<file path="src/rtl/mac_seq_divider.sv">
// Sequential restoring divider placed after the MAC accumulator.
// Divides a DIVIDEND_W-bit unsigned dividend by a DIVISOR_W-bit unsigned
// divisor and produces one quotient bit per clock. Both sides use
// valid/ready handshakes. Divide-by-zero skips the iterations and returns
// an all-ones quotient with the div_by_zero flag set.
module mac_seq_divider #(
  parameter int DIVIDEND_W = 34,
  parameter int DIVISOR_W  = 16
) (
  input  logic                  clk,
  input  logic                  rst,
  input  logic                  in_valid,
  output logic                  in_ready,
  input  logic [DIVIDEND_W-1:0] dividend,
  input  logic [DIVISOR_W-1:0]  divisor,
  output logic                  out_valid,
  input  logic                  out_ready,
  output logic [DIVIDEND_W-1:0] quotient,
  output logic [DIVISOR_W-1:0]  remainder,
  output logic                  div_by_zero
);

  localparam logic [1:0] IDLE = 2'd0;
  localparam logic [1:0] RUN  = 2'd1;
  localparam logic [1:0] DONE = 2'd2;

  localparam int CNT_W = $clog2(DIVIDEND_W + 1);

  logic [1:0]            state_reg;
  logic [DIVIDEND_W-1:0] shift_reg;      // dividend bits out at the top, quotient bits in at the bottom
  logic [DIVISOR_W-1:0]  d_reg;          // latched divisor
  logic [DIVISOR_W-1:0]  r_reg;          // partial remainder, always < d_reg between steps
  logic [CNT_W-1:0]      cnt_reg;        // iterations still to perform
  logic [DIVIDEND_W-1:0] quotient_reg;
  logic [DIVISOR_W-1:0]  remainder_reg;
  logic                  dbz_reg;

  // The trial value carries one extra bit so the compare/subtract
  // against the divisor can never overflow.
  logic [DIVISOR_W:0]    trial_next;
  logic [DIVISOR_W:0]    d_ext;
  logic                  q_bit_next;
  logic [DIVISOR_W-1:0]  r_next;
  logic [DIVIDEND_W-1:0] shift_next;

  // One restoring-division step: shift in the next dividend bit, subtract if it fits.
  always_comb begin
    trial_next = {r_reg, shift_reg[DIVIDEND_W-1]};
    d_ext      = {1'b0, d_reg};
    q_bit_next = (trial_next >= d_ext);
    r_next     = q_bit_next ? DIVISOR_W'(trial_next - d_ext)
                            : trial_next[DIVISOR_W-1:0];
    shift_next = {shift_reg[DIVIDEND_W-2:0], q_bit_next};
  end

  // Control FSM, iteration datapath and result registers.
  always_ff @(posedge clk) begin
    if (rst) begin
      state_reg     <= IDLE;
      shift_reg     <= '0;
      d_reg         <= '0;
      r_reg         <= '0;
      cnt_reg       <= '0;
      quotient_reg  <= '0;
      remainder_reg <= '0;
      dbz_reg       <= 1'b0;
    end else begin
      case (state_reg)
        IDLE: begin
          if (in_valid) begin
            if (divisor == '0) begin
              // No iterations needed: publish the saturated result directly.
              quotient_reg  <= '1;
              remainder_reg <= '0;
              dbz_reg       <= 1'b1;
              state_reg     <= DONE;
            end else begin
              shift_reg <= dividend;
              d_reg     <= divisor;
              r_reg     <= '0;
              cnt_reg   <= CNT_W'(DIVIDEND_W);
              state_reg <= RUN;
            end
          end
        end
        RUN: begin
          shift_reg <= shift_next;
          r_reg     <= r_next;
          cnt_reg   <= cnt_reg - CNT_W'(1);
          if (cnt_reg == CNT_W'(1)) begin
            // Last step: the shift register now holds the full quotient.
            quotient_reg  <= shift_next;
            remainder_reg <= r_next;
            dbz_reg       <= 1'b0;
            state_reg     <= DONE;
          end
        end
        DONE: begin
          if (out_ready) begin
            state_reg <= IDLE;
          end
        end
        default: state_reg <= IDLE;
      endcase
    end
  end

  assign in_ready    = (state_reg == IDLE);
  assign out_valid   = (state_reg == DONE);
  assign quotient    = quotient_reg;
  assign remainder   = remainder_reg;
  assign div_by_zero = dbz_reg;

endmodule

</file>
<file path="config.mk">
export PLATFORM = ihp-sg13g2
export DESIGN_NAME = mac_seq_divider
export DESIGN_NICKNAME = d
export VERILOG_FILES = /design/src/rtl/mac_seq_divider.sv
export SDC_FILE = /design/constraint.sdc
export NUM_CORES = 1
export LEC_CHECK = 0
export CAP_MARGIN = 20
export CORE_MARGIN = 20
export CORE_UTILIZATION = 57
export CTS_BUF_LIST = sg13g2_buf_16
export DETAILED_ROUTE_END_ITERATION = 7
export DONT_BUFFER_PORTS = 1
export HOLD_SLACK_MARGIN = 0.12
export PLACE_DENSITY = 0.83
export SYNTH_ARGS = -nofsm -noshare
export SYNTH_HDL_FRONTEND = slang
export SYNTH_SLANG_ARGS = --single-unit
export TNS_END_PERCENT = 20
</file>
<file path="constraint.sdc">
create_clock -name clk -period 1.9 [get_ports clk]
set_input_delay 0.19 -clock clk [delete_from_list [all_inputs] [get_ports clk]]
set_output_delay 0.19 -clock clk [all_outputs]
set_load 0.005 [all_outputs]
</file>
==> results.yml, run 1 <==
worst_setup_path:
  worstSetupStartpointType: "register"
  path_common_cell: "a221oi_1"
  r2r_slack_ns: 0.01
  worstPathArrival_ns: 2.06
  crit_required_ns: 2.07
  cpPeakStageDelay_ns: 0.24
  end_kind: "register"
  worstSetupPathType: "reg -> reg"
  crit_path_top_delay_cell: "a221oi_1"
  ff2ff_path_depth: 11
  timing.rr.start: "d_reg[6]"
  worst-path-max-fanout: 7
  crit_path_start: "d_reg[6]"
  path_cells: "nand2b_1, a221oi_1, a221oi_1, buf_2, nor3_2, a221oi_1, a21o_2, buf_1, a221oi_1, mux2_1, a21o_1"
  r2r_end: "r_reg[1]"
floorplanning:
  io_pins: 107
  nWellTaps: 0
  fp.dieW_um: 188
  start_util_pct: 58.9
  die_area_um2: 35400
  rows: 38
  core_um2: 21200
  fp.dieH_um: 188
power:
  switching_share_pct: 19.5
  total_leakage_power_nw: 431
  p_int_mw: 7.92
  pwr-share-seq_pct: 39.7
  finalPower_mw: 9.84
  power_density_nw_per_um2: 591
  ir_worst_vdd_uv: 8180
  p_switching_mw: 1.92
  comb_power_share_pct: 9.8
  clkPwrFrac_pct: 50.5
cells_and_area:
  area_delta_synth_final_pct: 33.2
  final_cells: 1096
  final_cell_mix: "nand2_1, a21oi_1, tiehi"
  final_common_cell: "nand2_1"
  final_nets: 1149
  drive_above_1_share_pct: 6.93
  num_antenna_cells: 0
yosys:
  synth_area_leader_cell: "dfrbpq_1"
  synth_cells: 841
  synth_area_um2: 12500
  ys_seq_area_share_pct: 49.0
  synth_cell_types: 32
  synth_top_area_share_pct: 49.0
  avgSynthCellArea_um2: 14.9
  synth_warnings: 1
  dominantRegCellSynth: "dfrbpq_1"
  synth.area.top_cells: "dfrbpq_1, a21oi_1, nand2_1"
  synth_seq_cells: 125
global_route:
  grt_max_degree: 61
  grt_pass1_wl_um: 45200
  antenna_found_initial: 0
  grt.overflow.total: 0
  grtUsageTotal_pct: 11.1
  grt_pass1_vias: 6441
placed_design:
  io_buffers: 0
  dp_cells: 972
  post-dp-hpwl_um: 19500
  gp_congestion: 0.528
  dp_slack_ns: 0.0744
routing:
  drt_iter0_drc: 607
  routed_wl_um: 30100
  vias_per_cell: 6.33
  postRouteAntennaNets: 0
  drt_pre_antenna_iters: 4
  vias: 6933
  drc: 0
  drt-wirelength-per-cell_um: 27.5
sta:
  clock_skew_ns: 0.0175
  fanout_violations: 1
  max_freq_ghz: 0.530
  slew_viol_final: 0
  tightest_slew_ns: 0.508
  period_minus_slack_ns: 1.89
  fin_crit_sh_pct: 99.2
  slew_headroom_pct: 79.7
  rsz0062_at_grt: "true"
  hold_ws_ns: 0.138
  setup_violations: 0
  fin_ws_ns: 0.0147
  hold_violations: 0
cts:
  cts_buffer_depth: 3
  htreeDepth: 5
  tritoncts: "done"
  clock_latency_ns: 0.29
  clock_sinks: 125
  cts_root_buffer: "buf_16"
  cts_buffers: 49
  clk_pin_slew_worst_paths_ns: 0.02
flow_run:
  cap_violations: 0
worst_hold_path:
  whs_path_depth: 3
  hold_start: "rst"
  holdPathEnd: "remainder[13]"
  hold_path.class: "in -> reg"
outcome:
  outcome: "finished, violations left"
  violations: "fanout limit"
## power by group through the flow
stage	registers [mW]	clock network, mW	logic, mW
6_report	3.91	4.97	0.965
5_1_grt	3.93	5.12	1.05
3_5_place_dp	3.93	0	0.787
4_1_cts	3.91	4.95	0.887
3_3_place_gp	3.93	0	0.771
2_1_floorplan	3.88	0	0.685
## per-layer routing
metal | GRT usage, % | vias up | routed length, um
Metal1 | - | 3344 | -
Metal2 | 31.4 | 3206 | 16700
Metal3 | 14.3 | 379 | 11000
Metal4 | 0.641 | 4 | 2370
Metal5 | 0 | - | 29
## worst max-delay path: cells and delay by family (launching register included)
kind | cells | cell delay [ns]
AOI/OAI and AO/OA | 6 | 0.89
buffers and inverters | 2 | 0.19
DFF | 1 | 0.23
muxes | 1 | 0.22
and+or+nand+nor | 2 | 0.24
## area by class of cell
cell class,count,area [um^2]
clock buffers,49,2220
clock inverters,3,16.3
fillers,804,4580
inverters,55,312
multi-input cells,593,5470
flip-flops and latches,125,6130
tie cells,125,907
repair buffers,146,1600
## cell usage after synthesis (10+ instances only)
library cell and number:
nand3b_1 12, nand2_1 150, dfrbpq_1 125, buf_1 59
nor2b_1 15, nor3_1 15, a221oi_1 25, inv_1 54
o21ai_1 65, a21oi_1 134, nand2b_1 12, nor2_1 64
a21o_1 10, nand3_1 25, nand4_1 11, xnor2_1 19
## how the worst max path moves through the flow
stage / to / slack [ns]
finish: r_reg[1] / 0.01
global route: remainder[0] / -0.06
CTS: remainder[15] / 0.02
detailed placement: remainder[15] / 0.07
global placement: remainder[15] / 0.15
floorplan: remainder[15] / 0.09
## metrics by stage
step | area (um^2) | util [%] | TNS [ns]
4_1_cts | 16500 | 77.6 | 0
2_1_floorplan | 13400 | - | 0
6_report | 16700 | 78.4 | 0
3_5_place_dp | 13400 | 62.9 | 0
3_3_place_gp | 13400 | 62.9 | 0
5_1_grt | 16700 | 78.4 | -0.397
## what timing repair did
item	4_1_cts	5_1_grt
setup endpoints to repair	0	23
resized for setup	0	11
setup buffers	0	6
hold buffers	53	1
hold endpoints to repair	61	1
## cells by family (layout without fill, tap and decap cells)
group | Yosys count | count (layout) | synth area share, %
and+or+nand+nor | 327 | 327 | 21.5
muxes | 5 | 5 | 0.726
DFF | 125 | 125 | 49.0
AOI/OAI and AO/OA | 239 | 239 | 18.8
other | 1 | 125 | 0.0581
xor gates and xnor gates | 22 | 22 | 2.55
buffers and inverters | 122 | 253 | 7.33
No activity file was read; power rests on OpenSTA's default activity.
==> run 2: changes to the inputs <==
Settings changed: CTS_BUF_LIST sg13g2_buf_16 to unset.
==> run 2 against run 1 <==
- the flow still finishes with violations (fanout limit)
- critical path type unchanged
- die area unchanged
- routed wire length decreased by 3.3%
- non-clock buffer count unchanged
- global-route usage decreased by 0.19 points
- design area decreased by 4.5%
- critical path depth decreased by 1
- via count decreased by 1.8%
- first-iteration DRC count decreased by 12%
- largest cell class unchanged
- utilization decreased by 3.5 points
- fmax increased by 3.8%
==> results.yml, run 2 (synthesized netlist as in run 1, its figures left out) <==
cells_and_area:
  area_delta_synth_final_pct: 27.3
  drive_above_1_share_pct: 6.57
  final_cells: 1096
  final_nets: 1149
  final_cell_mix: "nand2_1, a21oi_1, tiehi"
  num_antenna_cells: 0
  final_common_cell: "nand2_1"
  fill_cells: 879
placed_design:
  io_buffers: 0
  gp_congestion: 0.528
  dp_cells: 972
  post-dp-hpwl_um: 19500
sta:
  hold_violations: 0
  period_minus_slack_ns: 1.82
  max_freq_ghz: 0.551
  tightest_slew_ns: 0.442
  clock_skew_ns: 0.00632
  hold_ws_ns: 0.157
  rsz0062_at_grt: "true"
  slew_headroom_pct: 82.4
  slew_viol_final: 0
  fanout_violations: 1
  fin_crit_sh_pct: 95.6
  setup_violations: 0
flow_run:
  cap_violations: 0
floorplanning:
  die_area_um2: 35400
  fp.dieH_um: 188
  rows: 38
  start_util_pct: 58.9
  core_um2: 21200
  io_pins: 107
  fp.dieW_um: 188
  nWellTaps: 0
routing:
  postRouteAntennaNets: 0
  vias_per_cell: 6.21
  drt_iter0_drc: 536
  drc: 0
  vias: 6806
  drt-wirelength-per-cell_um: 26.6
  drt_pre_antenna_iters: 4
  routed_wl_um: 29100
global_route:
  grtUsageTotal_pct: 10.9
  grt.overflow.total: 0
  grt_pass1_vias: 6354
  antenna_found_initial: 0
  grt_max_degree: 76
  grt_pass1_wl_um: 44400
cts:
  cts_buffer_depth: 3
  clock_sinks: 125
  htreeDepth: 5
  cts_buffers: 49
  cts_root_buffer: "buf_8"
  tritoncts: "done"
  clock_latency_ns: 0.37
  clk_pin_slew_worst_paths_ns: 0.02
worst_setup_path:
  worstPathArrival_ns: 2.06
  worst-path-max-fanout: 5
  worstSetupPathType: "reg -> reg"
  worstSetupStartpointType: "register"
  end_kind: "register"
  crit_required_ns: 2.14
outcome:
  violations: "fanout limit"
  outcome: "finished, violations left"
power:
  power_density_nw_per_um2: 526
  ir_worst_vdd_uv: 6260
  total_leakage_power_nw: 453
worst_hold_path:
  hold_path.class: "in -> reg"
-- run 2: worst paths after layout --
path | startpoint | slack [ns] | depth (start not counted) | to
worst max-delay path | r_reg[6] | 0.08 | 10 | r_reg[1]
worst min-delay path | in_valid | 0.16 | 4 | d_reg[10]
worst max register to register | r_reg[6] | 0.08 | 10 | r_reg[1]
worst min register to register | shift_reg[32] | 0.29 | 2 | quotient[33]
-- run 2: where the power goes --
group / internal [mW] / total (mW) / switching [mW]
clock network: 2.50 / 3.51 / 1.01
registers: 3.79 / 3.90 / 0.108
logic: 0.393 / 0.952 / 0.559
total: 6.68 / 8.36 / 1.68
-- run 2: metrics by stage --
step	area [um^2]	setup TNS, ns	total power [mW]	util [%]	worst slack, ns
2_1_floorplan	13400	0	4.56	-	0.0852
3_3_place_gp	13400	0	4.70	62.9	0.148
3_5_place_dp	13400	0	4.72	62.9	0.0744
4_1_cts	15800	0	8.29	74.2	0.0142
5_1_grt	15900	-0.0434	8.62	74.9	-0.0221
6_report	15900	0	8.36	74.9	0.0845
-- run 2: final cells by class --
| type | count | area [um^2] | share of cell area, % |
|---|---|---|---|
| flip-flops and latches | 125 | 6130 | 38.5 |
| multi-input cells | 593 | 5460 | 34.3 |
| clock buffers | 49 | 1500 | 9.45 |
| clock inverters | 3 | 16.3 | 0.103 |
| tie cells | 125 | 907 | 5.70 |
| repair buffers | 146 | 1590 | 9.99 |
| inverters | 55 | 308 | 1.94 |
-- run 2: worst max-delay path, cell delays in order (launching register included) --
cell,delay [ns]
dfrbpq_1,0.24
nand2b_1,0.12
a221oi_1,0.15
a221oi_1,0.09
nor3_1,0.13
a221oi_1,0.13
a21o_2,0.19
buf_1,0.08
a221oi_1,0.23
mux2_1,0.22
a21o_1,0.11
-- run 2: what timing repair did --
item	CTS	global route
gates resized for setup	0	6
hold buffers	53	0
endpoints found under the hold margin	77	0
endpoints found under the setup margin	0	24
setup buffers	0	7
-- run 2: metal layers --
| metal | wire length [um] | global-route usage (%) | up-vias |
|---|---|---|---|
| Metal1 | - | - | 3346 |
| Metal2 | 16200 | 30.8 | 3109 |
| Metal4 | 2230 | 0.830 | 12 |
| Metal5 | 59 | 0 | - |
| Metal3 | 10700 | 13.9 | 339 |
